Note: the PDK is modified. The flow below ran on IHP SG13G2 with a modified .lib file, in which the cells' delays, pin capacitances and power were randomly rescaled. The results are therefore not those of the original IHP SG13G2. The other PDK files (.lef, .gds, wire RC) are unchanged.

==> src/rtl/output_vc_allocator.sv <==
// output_vc_allocator
//   Per-output-port virtual-channel allocator. Each cycle it picks at most
//   one eligible head-flit requester (round-robin across requesters) and
//   hands it one free output VC from that requester's class mask. In the
//   same cycle it pulses the availability-reset line of the chosen VC
//   controller. The grant itself is registered and shows up one cycle later.
//
//   Optional feature macro: VA_RR_VC_SELECT_EN
//     defined   - VC choice rotates through the candidate VCs (vc_ptr)
//     undefined - the lowest-index candidate VC wins
//
// Ports
//   clk              : clock, rising edge
//   rstn             : synchronous active-low reset
//   req              : [NUM_REQ] head-flit requests, held until granted
//   req_vc_mask      : [NUM_REQ*4] allowed output VCs per requester
//   out_vc_avail     : [4] availability flags from the output VC controllers
//   out_vc_avail_rst : [4] one-hot availability reset, combinational
//   gnt              : [NUM_REQ] registered one-hot grant pulse
//   gnt_vcid         : [2] registered VCID of the last grant
//   gnt_valid        : registered, equals |gnt
module output_vc_allocator #(
  parameter int NUM_REQ = 5,
  parameter int NUM_VC  = 4
) (
  input  logic                      clk,
  input  logic                      rstn,
  input  logic [NUM_REQ-1:0]        req,
  input  logic [NUM_REQ*NUM_VC-1:0] req_vc_mask,
  input  logic [NUM_VC-1:0]         out_vc_avail,
  output logic [NUM_VC-1:0]         out_vc_avail_rst,
  output logic [NUM_REQ-1:0]        gnt,
  output logic [1:0]                gnt_vcid,
  output logic                      gnt_valid
);

  localparam int PW = (NUM_REQ > 1) ? $clog2(NUM_REQ) : 1;

  if (NUM_VC != 4) begin : g_bad_num_vc
    $error("output_vc_allocator: NUM_VC must be 4");
  end
  if (NUM_REQ < 2 || NUM_REQ > 32) begin : g_bad_num_req
    $error("output_vc_allocator: NUM_REQ must be 2..32");
  end

  logic [PW-1:0]      rr_ptr;
  logic [NUM_VC-1:0]  last_rst;
  logic [NUM_VC-1:0]  avail_eff;
  logic [NUM_REQ-1:0] elig;
  logic               found;
  logic [PW-1:0]      win;
  logic [NUM_VC-1:0]  cand;
  logic [1:0]         vc_sel;
  logic [NUM_REQ-1:0] gnt_nxt;

  // A VC pulsed last cycle may still show its flag high; keep it out for a cycle.
  assign avail_eff = out_vc_avail & ~last_rst;

  // gnt masks a requester that is still holding req in the cycle after its grant.
  always_comb begin
    elig = '0;
    for (int i = 0; i < NUM_REQ; i++) begin
      elig[i] = req[i] & ~gnt[i] & (|(req_vc_mask[i*NUM_VC +: NUM_VC] & avail_eff));
    end
  end

  // Round-robin search starting at rr_ptr, wrapping at NUM_REQ.
  always_comb begin
    int idx;
    found = 1'b0;
    win   = '0;
    idx   = 0;
    for (int k = 0; k < NUM_REQ; k++) begin
      idx = int'(rr_ptr) + k;
      if (idx >= NUM_REQ) idx = idx - NUM_REQ;
      if (!found && elig[idx]) begin
        found = 1'b1;
        win   = PW'(idx);
      end
    end
  end

  assign cand = req_vc_mask[int'(win)*NUM_VC +: NUM_VC] & avail_eff;

`ifdef VA_RR_VC_SELECT_EN
  logic [1:0] vc_ptr;

  always_comb begin
    logic [1:0] v;
    logic       hit;
    vc_sel = vc_ptr;
    hit    = 1'b0;
    v      = vc_ptr;
    for (int k = 0; k < 4; k++) begin
      v = vc_ptr + 2'(k);
      if (!hit && cand[v]) begin
        hit    = 1'b1;
        vc_sel = v;
      end
    end
  end

  always_ff @(posedge clk) begin
    if (!rstn) begin
      vc_ptr <= 2'd0;
    end else if (found) begin
      vc_ptr <= vc_sel + 2'd1;
    end
  end
`else
  always_comb begin
    vc_sel = 2'd0;
    for (int k = 3; k >= 0; k--) begin
      if (cand[k]) vc_sel = 2'(k);
    end
  end
`endif

  always_comb begin
    out_vc_avail_rst = '0;
    if (rstn && found) out_vc_avail_rst[vc_sel] = 1'b1;
  end

  always_comb begin
    gnt_nxt = '0;
    if (found) gnt_nxt[win] = 1'b1;
  end

  always_ff @(posedge clk) begin
    if (!rstn) begin
      gnt       <= '0;
      gnt_valid <= 1'b0;
      gnt_vcid  <= 2'd0;
      rr_ptr    <= '0;
      last_rst  <= '0;
    end else begin
      last_rst  <= out_vc_avail_rst;
      gnt       <= gnt_nxt;
      gnt_valid <= found;
      if (found) begin
        gnt_vcid <= vc_sel;
        rr_ptr   <= (win == PW'(NUM_REQ - 1)) ? '0 : win + 1'b1;
      end
    end
  end

endmodule
==> config.mk <==
export PLATFORM = ihp-sg13g2
export DESIGN_NAME = output_vc_allocator
export DESIGN_NICKNAME = d
export VERILOG_FILES = /design/src/rtl/output_vc_allocator.sv
export SDC_FILE = /design/constraint.sdc
export NUM_CORES = 1
export LEC_CHECK = 0
export BUFFER_PORTS_ARGS = -buffer_cell sg13g2_buf_4
export CAP_MARGIN = 5
export CORE_AREA = 18 18 94 97
export DETAILED_ROUTE_END_ITERATION = 10
export DIE_AREA = 0 0 112 115
export GPL_ROUTABILITY_DRIVEN = 0
export LIB_FILES = /design/modified/sg13g2_stdcell_typ_1p20V_25C.lib
export PLACE_DENSITY_LB_ADDON = 0.3
export SETUP_SLACK_MARGIN = 0.5
export SYNTH_ARGS = -nofsm -noshare
export SYNTH_HDL_FRONTEND = slang
export SYNTH_SLANG_ARGS = --single-unit
==> constraint.sdc <==
create_clock -name clk -period 5.5 [get_ports clk]
set_clock_uncertainty 0.1 [all_clocks]
set_input_delay 1.1 -clock clk [delete_from_list [all_inputs] [get_ports clk]]
set_output_delay 1.1 -clock clk [all_outputs]
set_load 0.01 [all_outputs]
==> ihp-sg13g2_excerpts/config.mk <==
# Excerpt of ihp-sg13g2/config.mk
# The design's config.mk overrides what is set with ?=.
export DONT_USE_CELLS += \
sg13g2_lgcp_1 \
sg13g2_sighold \
sg13g2_slgcp_1 \
sg13g2_dfrbp_2
export IO_PLACER_V ?= Metal2
export IO_PLACER_H ?= Metal3
export MIN_ROUTING_LAYER    ?= Metal2
export MAX_ROUTING_LAYER    ?= Metal5
==> ihp-sg13g2_excerpts/tech.lef <==
# Excerpt of ihp-sg13g2/lef/sg13g2_tech.lef
LAYER Metal1
  TYPE ROUTING ;
  DIRECTION HORIZONTAL ;
  PITCH 0.42 ;
  WIDTH 0.16 ;
END Metal1
LAYER Metal2
  TYPE ROUTING ;
  DIRECTION VERTICAL ;
  PITCH 0.48 ;
  WIDTH 0.20 ;
END Metal2
LAYER Metal3
  TYPE ROUTING ;
  DIRECTION HORIZONTAL ;
  PITCH 0.42 ;
  WIDTH 0.20 ;
END Metal3
LAYER Metal4
  TYPE ROUTING ;
  DIRECTION VERTICAL ;
  PITCH 0.48 ;
  WIDTH 0.20 ;
END Metal4
LAYER Metal5
  TYPE ROUTING ;
  DIRECTION HORIZONTAL ;
  PITCH 0.42 ;
  WIDTH 0.20 ;
END Metal5
# Excerpt of ihp-sg13g2/lef/sg13g2_stdcell.lef
SITE CoreSite
  CLASS CORE ;
  SIZE 0.48 BY 3.78 ;
END CoreSite
==> ihp-sg13g2_excerpts/setRC.tcl <==
# Excerpt of ihp-sg13g2/setRC.tcl
# kohm/um and pF/um, for estimates until the routed wires are extracted.
set_layer_rc -layer Metal2 -resistance 2.53519E-03 -capacitance 1.69121E-04
set_layer_rc -layer Metal3 -resistance 1.54329E-03 -capacitance 1.82832E-04
set_layer_rc -layer Metal4 -resistance 6.31424E-04 -capacitance 1.66454E-04
set_layer_rc -layer Metal5 -resistance 6.84051E-04 -capacitance 8.57431E-05
set_wire_rc -signal -resistance 2.07259E-03 -capacitance 1.73072E-04
set_wire_rc -clock -resistance 2.48603E-03 -capacitance 1.44812E-04
==> ihp-sg13g2_excerpts/modified/cells.lib <==
/* modified .lib (not the original values) */
/* An excerpt, not the whole library; the values are the modified ones that the flow read. It holds,
   for a selection of cell families, the type with the most total area after synthesis. It also
   covers part of the worst setup path after synthesis. Delay tables are given for some arcs of that
   path, cut to the rows and columns near its slews and loads. Of an arc's conditions, only those
   that set its delay on the path are kept. The other tables are samples, cut to their first index
   points. Everything else is left out. */
/* /design/modified/sg13g2_stdcell_typ_1p20V_25C.lib (modified) */
library (sg13g2_stdcell_typ_1p20V_25C) {
  delay_model : table_lookup;
  capacitive_load_unit (1,pf);
  leakage_power_unit : "1pW";
  time_unit : "1ns";
  voltage_unit : "1V";
  input_threshold_pct_fall : 50;
  input_threshold_pct_rise : 50;
  nom_voltage : 1.2;
  output_threshold_pct_fall : 50;
  output_threshold_pct_rise : 50;
  slew_lower_threshold_pct_fall : 20;
  slew_lower_threshold_pct_rise : 20;
  slew_upper_threshold_pct_fall : 80;
  slew_upper_threshold_pct_rise : 80;
  power_lut_template (POWER_7x7ds1) {
    variable_1 : input_transition_time;
    variable_2 : total_output_net_capacitance;
  }
  lu_table_template (TIMING_DELAY_7x7ds1) {
    variable_1 : input_net_transition;
    variable_2 : total_output_net_capacitance;
  }
  power_lut_template (passive_POWER_7x1ds1) {
    variable_1 : input_transition_time;
  }
  cell (sg13g2_a21oi_1) {
    area : 9.072;
    cell_leakage_power : 68.6862;
    pin (Y) {
      direction : "output";
      function : "!((A1*A2)+B1)";
      timing () {
        related_pin : "A2";
        timing_sense : negative_unate;
        timing_type : combinational;
        cell_rise (TIMING_DELAY_7x7ds1) {
          index_1 ("0.0966, 0.174, 0.3294");
          index_2 ("0.001, 0.0234");
          values ( \
            "0.115543, 0.305295", \
            "0.139189, 0.343992", \
            "0.17008, 0.412214" \
          );
        }
      }
    }
    pin (A1) {
      direction : "input";
      capacitance : 0.00385782;
      rise_capacitance : 0.00382198;
      fall_capacitance : 0.00389366;
    }
    pin (A2) {
      direction : "input";
      capacitance : 0.00390335;
      rise_capacitance : 0.00396265;
      fall_capacitance : 0.00384404;
    }
    pin (B1) {
      direction : "input";
      capacitance : 0.00368421;
      rise_capacitance : 0.00377446;
      fall_capacitance : 0.00359397;
    }
  }
  cell (sg13g2_and2_1) {
    area : 9.072;
    cell_leakage_power : 59.1723;
    pin (X) {
      direction : "output";
      function : "(A*B)";
    }
    pin (A) {
      direction : "input";
      capacitance : 0.00239001;
      rise_capacitance : 0.00239171;
      fall_capacitance : 0.0023883;
    }
    pin (B) {
      direction : "input";
      capacitance : 0.00238395;
      rise_capacitance : 0.00243413;
      fall_capacitance : 0.00233378;
    }
  }
  cell (sg13g2_and4_1) {
    area : 14.5152;
    pin (X) {
      direction : "output";
      function : "(A*B*C*D)";
      timing () {
        related_pin : "A";
        timing_sense : positive_unate;
        timing_type : combinational;
        cell_rise (TIMING_DELAY_7x7ds1) {
          index_1 ("0.0186, 0.0966");
          index_2 ("0.001, 0.0234, 0.039");
          values ( \
            "0.144504, 0.249745, 0.307617", \
            "0.182702, 0.288815, 0.346583" \
          );
        }
      }
    }
    pin (A) {
      direction : "input";
      capacitance : 0.00222758;
      rise_capacitance : 0.00221502;
      fall_capacitance : 0.00224015;
    }
    pin (B) {
      direction : "input";
      capacitance : 0.00234604;
      rise_capacitance : 0.00237844;
      fall_capacitance : 0.00231363;
    }
    pin (C) {
      direction : "input";
      capacitance : 0.00234172;
      rise_capacitance : 0.00238287;
      fall_capacitance : 0.00230057;
    }
    pin (D) {
      direction : "input";
      capacitance : 0.0023492;
      rise_capacitance : 0.00239923;
      fall_capacitance : 0.00229916;
    }
  }
  cell (sg13g2_buf_2) {
    area : 9.072;
    pin (X) {
      direction : "output";
      function : "A";
      timing () {
        related_pin : "A";
        timing_sense : positive_unate;
        timing_type : combinational;
        cell_rise (TIMING_DELAY_7x7ds1) {
          index_1 ("0.0186, 0.0966, 0.174");
          index_2 ("0.001, 0.0468, 0.078");
          values ( \
            "0.0594324, 0.133774, 0.180165", \
            "0.0991189, 0.174606, 0.220946", \
            "0.124797, 0.201855, 0.248266" \
          );
        }
      }
    }
    pin (A) {
      direction : "input";
      capacitance : 0.00371935;
      rise_capacitance : 0.00378146;
      fall_capacitance : 0.00365724;
    }
  }
  cell (sg13g2_buf_4) {
    area : 14.5152;
    cell_leakage_power : 141.689;
    pin (X) {
      direction : "output";
      function : "A";
    }
    pin (A) {
      direction : "input";
      capacitance : 0.00525705;
      rise_capacitance : 0.00548006;
      fall_capacitance : 0.00503406;
    }
  }
  cell (sg13g2_dfrbpq_1) {
    area : 48.9888;
    cell_leakage_power : 347.151;
    pin (Q) {
      direction : "output";
      function : "IQ";
      timing () {
        related_pin : "CLK";
        timing_sense : non_unate;
        timing_type : rising_edge;
        cell_rise (TIMING_DELAY_7x7ds1) {
          index_1 ("0.0186, 0.0966");
          index_2 ("0.001, 0.0234");
          values ( \
            "0.234468, 0.332334", \
            "0.290824, 0.389553" \
          );
        }
      }
    }
    pin (CLK) {
      direction : "input";
      capacitance : 0.0034344;
      rise_capacitance : 0.00368199;
      fall_capacitance : 0.00314555;
      internal_power () {
        rise_power (passive_POWER_7x1ds1) {
          index_1 ("0.0186, 0.0966, 0.174");
          values ( \
            "0.0161283, 0.0155643, 0.0156029" \
          );
        }
      }
    }
    pin (D) {
      direction : "input";
      capacitance : 0.00176033;
      rise_capacitance : 0.00174782;
      fall_capacitance : 0.00177285;
    }
    pin (RESET_B) {
      direction : "input";
      capacitance : 0.00630746;
      rise_capacitance : 0.00631977;
      fall_capacitance : 0.00629719;
    }
    ff (IQ,IQN) {
      clear : "RESET_B'";
      clocked_on : "CLK";
      next_state : "D";
    }
  }
  cell (sg13g2_inv_1) {
    area : 5.4432;
    cell_leakage_power : 44.7323;
    pin (Y) {
      direction : "output";
      function : "!(A)";
      timing () {
        related_pin : "A";
        timing_sense : negative_unate;
        timing_type : combinational;
        cell_rise (TIMING_DELAY_7x7ds1) {
          index_1 ("0.0186, 0.0966, 0.174");
          index_2 ("0.001, 0.0234");
          values ( \
            "0.0261172, 0.107819", \
            "0.0505884, 0.161771", \
            "0.0628133, 0.204508" \
          );
        }
      }
    }
    pin (A) {
      direction : "input";
      capacitance : 0.00378503;
      rise_capacitance : 0.00385334;
      fall_capacitance : 0.00371674;
    }
  }
  cell (sg13g2_mux2_1) {
    area : 18.144;
    cell_leakage_power : 147.803;
    pin (X) {
      direction : "output";
      function : "(!S*A0)+(S*A1)";
      timing () {
        related_pin : "S";
        timing_sense : negative_unate;
        timing_type : combinational;
        when : "(A0 * !A1)";
        cell_fall (TIMING_DELAY_7x7ds1) {
          index_1 ("0.174, 0.3294, 0.6408");
          index_2 ("0.001, 0.0234");
          values ( \
            "0.21066, 0.282477", \
            "0.243922, 0.315842", \
            "0.292575, 0.36452" \
          );
        }
      }
    }
    pin (A0) {
      direction : "input";
      capacitance : 0.00311422;
      rise_capacitance : 0.00316177;
      fall_capacitance : 0.00306665;
    }
    pin (A1) {
      direction : "input";
      capacitance : 0.00323076;
      rise_capacitance : 0.00327813;
      fall_capacitance : 0.0031834;
    }
    pin (S) {
      direction : "input";
      capacitance : 0.00565635;
      rise_capacitance : 0.00570818;
      fall_capacitance : 0.00560451;
    }
  }
  cell (sg13g2_nand3b_1) {
    area : 12.7008;
    cell_leakage_power : 117.036;
    pin (Y) {
      direction : "output";
      function : "!(!A_N*B*C)";
      timing () {
        related_pin : "C";
        timing_sense : negative_unate;
        timing_type : combinational;
        cell_rise (TIMING_DELAY_7x7ds1) {
          index_1 ("0.0186, 0.0966");
          index_2 ("0.001, 0.0234");
          values ( \
            "0.0529361, 0.161484", \
            "0.104373, 0.234943" \
          );
        }
      }
      internal_power () {
        related_pin : "C";
        rise_power (POWER_7x7ds1) {
          index_1 ("0.0186, 0.0966");
          index_2 ("0.001, 0.0234");
          values ( \
            "0.00303798, 0.00305912", \
            "0.00278402, 0.00293012" \
          );
        }
      }
    }
    pin (A_N) {
      direction : "input";
      capacitance : 0.00213366;
      rise_capacitance : 0.00216242;
      fall_capacitance : 0.00210489;
    }
    pin (B) {
      direction : "input";
      capacitance : 0.00285417;
      rise_capacitance : 0.00295564;
      fall_capacitance : 0.00275268;
    }
    pin (C) {
      direction : "input";
      capacitance : 0.00287025;
      rise_capacitance : 0.0029867;
      fall_capacitance : 0.00275379;
    }
  }
  cell (sg13g2_nor2_1) {
    area : 7.2576;
    cell_leakage_power : 74.6312;
    pin (Y) {
      direction : "output";
      function : "!(A+B)";
      internal_power () {
        related_pin : "B";
        rise_power (POWER_7x7ds1) {
          index_1 ("0.0186, 0.0966, 0.174");
          index_2 ("0.001, 0.0234");
          values ( \
            "0.00255497, 0.00303285", \
            "0.00245955, 0.00274313", \
            "0.0026358, 0.00271783" \
          );
        }
      }
    }
    pin (A) {
      direction : "input";
      capacitance : 0.00377044;
      rise_capacitance : 0.0037351;
      fall_capacitance : 0.00380578;
    }
    pin (B) {
      direction : "input";
      capacitance : 0.00361963;
      rise_capacitance : 0.00371103;
      fall_capacitance : 0.00352822;
    }
  }
  cell (sg13g2_nor2b_1) {
    area : 9.072;
    pin (Y) {
      direction : "output";
      function : "!(A+!B_N)";
      timing () {
        related_pin : "A";
        timing_sense : negative_unate;
        timing_type : combinational;
        cell_fall (TIMING_DELAY_7x7ds1) {
          index_1 ("0.0966, 0.174");
          index_2 ("0.001, 0.0234");
          values ( \
            "0.0508335, 0.14135", \
            "0.0642879, 0.181897" \
          );
        }
      }
    }
    pin (A) {
      direction : "input";
      capacitance : 0.00362512;
      rise_capacitance : 0.00371675;
      fall_capacitance : 0.00353348;
    }
    pin (B_N) {
      direction : "input";
      capacitance : 0.00280975;
      rise_capacitance : 0.0028472;
      fall_capacitance : 0.00277232;
    }
  }
  cell (sg13g2_o21ai_1) {
    area : 9.072;
    cell_leakage_power : 97.5128;
    pin (Y) {
      direction : "output";
      function : "!((A1+A2)*B1)";
      timing () {
        related_pin : "A2";
        timing_sense : negative_unate;
        timing_type : combinational;
        cell_rise (TIMING_DELAY_7x7ds1) {
          index_1 ("0.0186, 0.0966");
          index_2 ("0.001, 0.0234");
          values ( \
            "0.0818773, 0.30291", \
            "0.123056, 0.352789" \
          );
        }
      }
    }
    pin (A1) {
      direction : "input";
      capacitance : 0.00350641;
      rise_capacitance : 0.00360275;
      fall_capacitance : 0.00341008;
    }
    pin (A2) {
      direction : "input";
      capacitance : 0.00347422;
      rise_capacitance : 0.00366864;
      fall_capacitance : 0.00327981;
    }
    pin (B1) {
      direction : "input";
      capacitance : 0.00333802;
      rise_capacitance : 0.0034316;
      fall_capacitance : 0.00324443;
    }
  }
  cell (sg13g2_or2_2) {
    area : 10.8864;
    cell_leakage_power : 104.234;
    pin (X) {
      direction : "output";
      function : "(A+B)";
      timing () {
        related_pin : "A";
        timing_sense : positive_unate;
        timing_type : combinational;
        cell_rise (TIMING_DELAY_7x7ds1) {
          index_1 ("0.0186, 0.0966");
          index_2 ("0.001, 0.0468, 0.078");
          values ( \
            "0.0672432, 0.139569, 0.183659", \
            "0.109203, 0.182305, 0.226378" \
          );
        }
      }
    }
    pin (A) {
      direction : "input";
      capacitance : 0.00240697;
      rise_capacitance : 0.00239548;
      fall_capacitance : 0.00241846;
    }
    pin (B) {
      direction : "input";
      capacitance : 0.00223796;
      rise_capacitance : 0.00228931;
      fall_capacitance : 0.0021866;
    }
  }
  cell (sg13g2_tiehi) {
    area : 7.2576;
    cell_leakage_power : 37.1623;
    pin (L_HI) {
      direction : "output";
      function : "1";
    }
  }
  cell (sg13g2_xnor2_1) {
    area : 14.5152;
    cell_leakage_power : 151.918;
    pin (Y) {
      direction : "output";
      function : "!(A^B)";
      timing () {
        related_pin : "A";
        timing_sense : non_unate;
        timing_type : combinational;
        cell_rise (TIMING_DELAY_7x7ds1) {
          index_1 ("0.0186, 0.0966, 0.174");
          index_2 ("0.001, 0.0234, 0.039");
          values ( \
            "0.070171, 0.240475, 0.356488", \
            "0.1057, 0.281972, 0.398454", \
            "0.127771, 0.317813, 0.435301" \
          );
        }
      }
    }
    pin (A) {
      direction : "input";
      capacitance : 0.00758942;
      rise_capacitance : 0.00763422;
      fall_capacitance : 0.00754461;
    }
    pin (B) {
      direction : "input";
      capacitance : 0.00686922;
      rise_capacitance : 0.00689797;
      fall_capacitance : 0.00684046;
    }
  }
}
Results with the modified .lib:
; ---- Use of the excerpt's cells after synthesis
[synth_cell_usage]
columns = cell, count, total_area_um2
row1 = dfrbpq_1, 15, 734.8
row2 = nand3b_1, 22, 279.4
row3 = nor2_1, 24, 174.2
row4 = a21oi_1, 15, 136.1
row5 = nor2b_1, 15, 136.1
row6 = mux2_1, 7, 127.0
row7 = o21ai_1, 14, 127.0
row8 = and2_1, 9, 81.6
row9 = and4_1, 5, 72.6
row10 = buf_4, 3, 43.5
row11 = inv_1, 7, 38.1
row12 = buf_2, 4, 36.3
row13 = or2_2, 3, 32.7
row14 = xnor2_1, 1, 14.5
row15 = tiehi, 1, 7.3
row16 = types not in the excerpt (18), 89, 972.1
row17 = all cells, 234, 3013.3

; ---- Slew, load and delay along the worst setup path after synthesis
; No wires, ideal clock.
[synth_path_start]
path_type = input-to-output
port_arrival_ns = 1.1000
[synth_arcs]
columns = cell, arc, edges, in_slew_ns, fanout, load_cap_pF, cell_delay_ns
row1 = nand3b_1, C->Y, fall->rise, 0.0000, 1, 0.0030, 0.0499
row2 = nand4_1, D->Y, rise->fall, 0.0509, 5, 0.0164, 0.3649
row3 = nand3_1, A->Y, fall->rise, 0.3578, 1, 0.0030, 0.1532
row4 = nand4_1, B->Y, rise->fall, 0.1399, 2, 0.0072, 0.2692
row5 = a22oi_1, B1->Y, fall->rise, 0.2143, 3, 0.0121, 0.2709
row6 = mux2_1, S->X, rise->fall, 0.2292, 1, 0.0033, 0.2298
row7 = o21ai_1, A2->Y, fall->rise, 0.0406, 1, 0.0022, 0.1056
row8 = and4_1, A->X, rise->rise, 0.0871, 1, 0.0038, 0.1912
row9 = buf_2, A->X, rise->rise, 0.0539, 2, 0.0148, 0.1000
row10 = buf_2, A->X, rise->rise, 0.0456, 10, 0.0435, 0.1425
row11 = nor2b_1, A->Y, rise->fall, 0.1038, 1, 0.0038, 0.0636
row12 = a221oi_1, A2->Y, fall->rise, 0.0420, 6, 0.0182, 0.3906
row13 = nand3b_1, B->Y, rise->fall, 0.4070, 2, 0.0077, 0.3192
row14 = a21oi_1, A2->Y, fall->rise, 0.2306, 1, 0.0100, 0.2382
[synth_path_end]
arrival_ns = 3.9889
t_required_ns = 4.3000
setup_slack_ns = 0.3111

Results with the modified .lib:
==> results.yml <==
global_routing:
  grt_max_degree: 9
  grt_overflow_total: 0
  grt_usage: 0.0987
  antenna_found_initial: 0
  grt_pass1_vias: 2148
  grt_pass1_wl_mm: 13.9
hold_path:
  worstHoldPathCells: 2
  hold_path.class: "register to register"
setup_path:
  reg2reg_setup_slack_ns: 0.13
  critPathMaxFanout: 8
  r2r_cells: 35
  cp-end-kind: "primary output"
  crit_arrival_ns: 4.55
  critPathKind: "input port to primary output"
  start_kind: "input port"
  cp_data_required_time_ns: 4.30
route:
  ant_nets: 0
  drt_iter0_markers: 314
  drtPass1Iterations: 5
  route.detailed.drc: 0
  wl_per_cell_um: 26.7
  num_vias: 2395
  via_per_inst: 6.53
  drt_wl_total_mm: 9.78
clock_tree:
  ctsRootBufferMaster: "buf_4"
  cts_tree: "built"
  clock_latency_ns: 0.21
  cts_buffers: 5
  clk_pin_slew_worst_paths_ns: 0.05
  cts_buffer_depth: 2
  htreeDepth: 2
  holdBufCountCts: 0
  clkSinkCount: 15
sta:
  drv_fanout: 0
  finalHoldViolations: 0
  slew_headroom: 0.865
  max_slew.worst_pin.slew_ns: 0.339
  period_share: 1.05
  setup_viol: 4
  period_minus_slack_ns: 5.75
  fmax_mhz: 174
  slew_viol_final: 0
  rsz0062_at_grt: "yes"
  layout_setup_ws_ns: -0.252
floorplanning:
  die_x_um: 112
  io_pins: 43
  tap_cells: 0
  core_mm2: 0.00570
  die_y_um: 115
  rows: 20
  dieArea_mm2: 0.0129
  floorplan.initialDensity: 0.529
power_and_ir_drop:
  ir_drop_uv: 3810
  power.leakage_nw: 68.7
  powerDensity_mw_per_mm2: 304
logic_synthesis:
  yosysWarnings: 1
  ys_seq_area_frac: 0.244
  syn_area_mm2: 0.00301
  postSynthAreaPerCell_um2: 12.9
  synthCells: 234
  ys_seq_elements: 15
  synthFlopType: "dfrbpq_1"
  yosysUniqueCellTypes: 33
final_layout:
  fill_cells: 241
  drive_above_1_share: 0.240
  layoutNonFillerInstCount: 367
  areaGrowthSynthToFinish_pct: 48.8
  layout_common_cells: "buf_1, buf_4, nor2_1"
  diodes: 0
  fin_nets: 399
  mostFrequentLayoutCell: "buf_1"
place:
  dp.final_hpwl_mm: 6.35
  pre_cts_ws_ns: 0.0776
  dpl.cell_count: 303
  port_buffers: 42
flow_run:
  cap_violations: 0
run_status:
  violations: "negative setup slack"
  status: "finished, violations left"
-- worst max-delay path: stages --
cell      delay [ns]
buf_4           0.07
nand3b_1        0.09
nand4_1         0.31
nand4_1         0.16
nand4_1         0.30
a22oi_1         0.28
mux2_1          0.23
o21ai_1         0.12
and4_2          0.28
buf_2           0.17
nor2b_1         0.08
a221oi_1        0.31
buf_1           0.14
buf_1           0.08
buf_1           0.08
buf_1           0.10
buf_1           0.09
buf_1           0.08
buf_1           0.08
buf_2           0.09
and4_1          0.18
buf_4           0.11
-- cell usage after synthesis, drive strengths merged (7+ instances only) --
| cell type | number | share of area |
|---|---|---|
| buf | 11 | 0.036 |
| nor2 | 24 | 0.058 |
| nand4 | 8 | 0.029 |
| dfrbpq | 15 | 0.24 |
| a21oi | 17 | 0.055 |
| nand3 | 9 | 0.027 |
| nand2 | 22 | 0.058 |
| nor2b | 16 | 0.049 |
| o21ai | 14 | 0.042 |
| inv | 7 | 0.013 |
| nand2b | 8 | 0.024 |
| and2 | 9 | 0.027 |
| mux2 | 8 | 0.049 |
| a221oi | 7 | 0.034 |
| a22oi | 10 | 0.036 |
| nand3b | 22 | 0.093 |
-- per-layer routing --
layer   up-vias  track usage  wire length, um
Metal1     1118            -                -
Metal2     1104        0.278             5140
Metal3      173        0.127             3530
Metal4        0       0.0140             1120
Metal5        -            0                0
-- stage by stage --
| step | setup TNS [ns] | utilization | hold slack [ns] | area (um2) | total power, W |
|---|---|---|---|---|---|
| detailed placement | 0 | 0.667 | 0.394 | 3800 | 0.000922 |
| floorplan | 0 | - | 0.383 | 3120 | 0.000757 |
| CTS | 0 | 0.749 | 0.412 | 4270 | 0.00118 |
| finish | -0.710 | 0.787 | 0.419 | 4490 | 0.00136 |
| global route | -1.70 | 0.787 | 0.450 | 4490 | 0.00143 |
| global placement | 0 | 0.667 | 0.378 | 3800 | 0.000915 |
-- cell families (layout without fill, tap and decap cells) --
logic type / after synthesis / count (layout) / share of synthesized area
buffers and inverters: 18 / 137 / 0.0488
muxes: 10 / 10 / 0.0741
xor gates and xnor gates: 2 / 2 / 0.00963
DFF: 15 / 15 / 0.244
other: 1 / 15 / 0.00241
and+or+nand+nor: 135 / 135 / 0.434
AOI/OAI and AO/OA: 53 / 53 / 0.188
-- registers in the layout (all words and copies together), names as in the netlist --
signal     cells
gnt_valid      1
last_rst       4
gnt            5
gnt_vcid       2
rr_ptr         3
-- path summary, 6_finish.rpt --
path	to	startpoint
min	gnt_vcid[1]	gnt_vcid[1]
min reg2reg	gnt_vcid[1]	gnt_vcid[1]
max reg2reg	last_rst[0]	rr_ptr[2]
max	out_vc_avail_rst[3]	out_vc_avail[0]
-- final cells by class --
| type | instances | area [um2] | area share |
|---|---|---|---|
| clock buffer | 6 | 81.6 | 0.0182 |
| timing repair buffer | 124 | 1370 | 0.305 |
| sequential | 15 | 735 | 0.164 |
| inverter | 7 | 38.1 | 0.00850 |
| tie | 15 | 109 | 0.0243 |
| multi-input combinational | 200 | 2150 | 0.480 |
-- what timing repair did --
action                                  4_1_cts  5_1_grt
gates cloned                                  0        0
gates resized for setup                      12       16
endpoints found under the setup margin        4        5
setup buffers                                41       17
pin swaps                                    16       15
-- where the power goes --
group / internal [W] / switching [W]
registers: 0.000297 / 0.0000224
clock network: 0.0000504 / 0.0000313
logic: 0.000517 / 0.000445
total: 0.000864 / 0.000499
No activity file was read; power rests on OpenSTA's default activity.
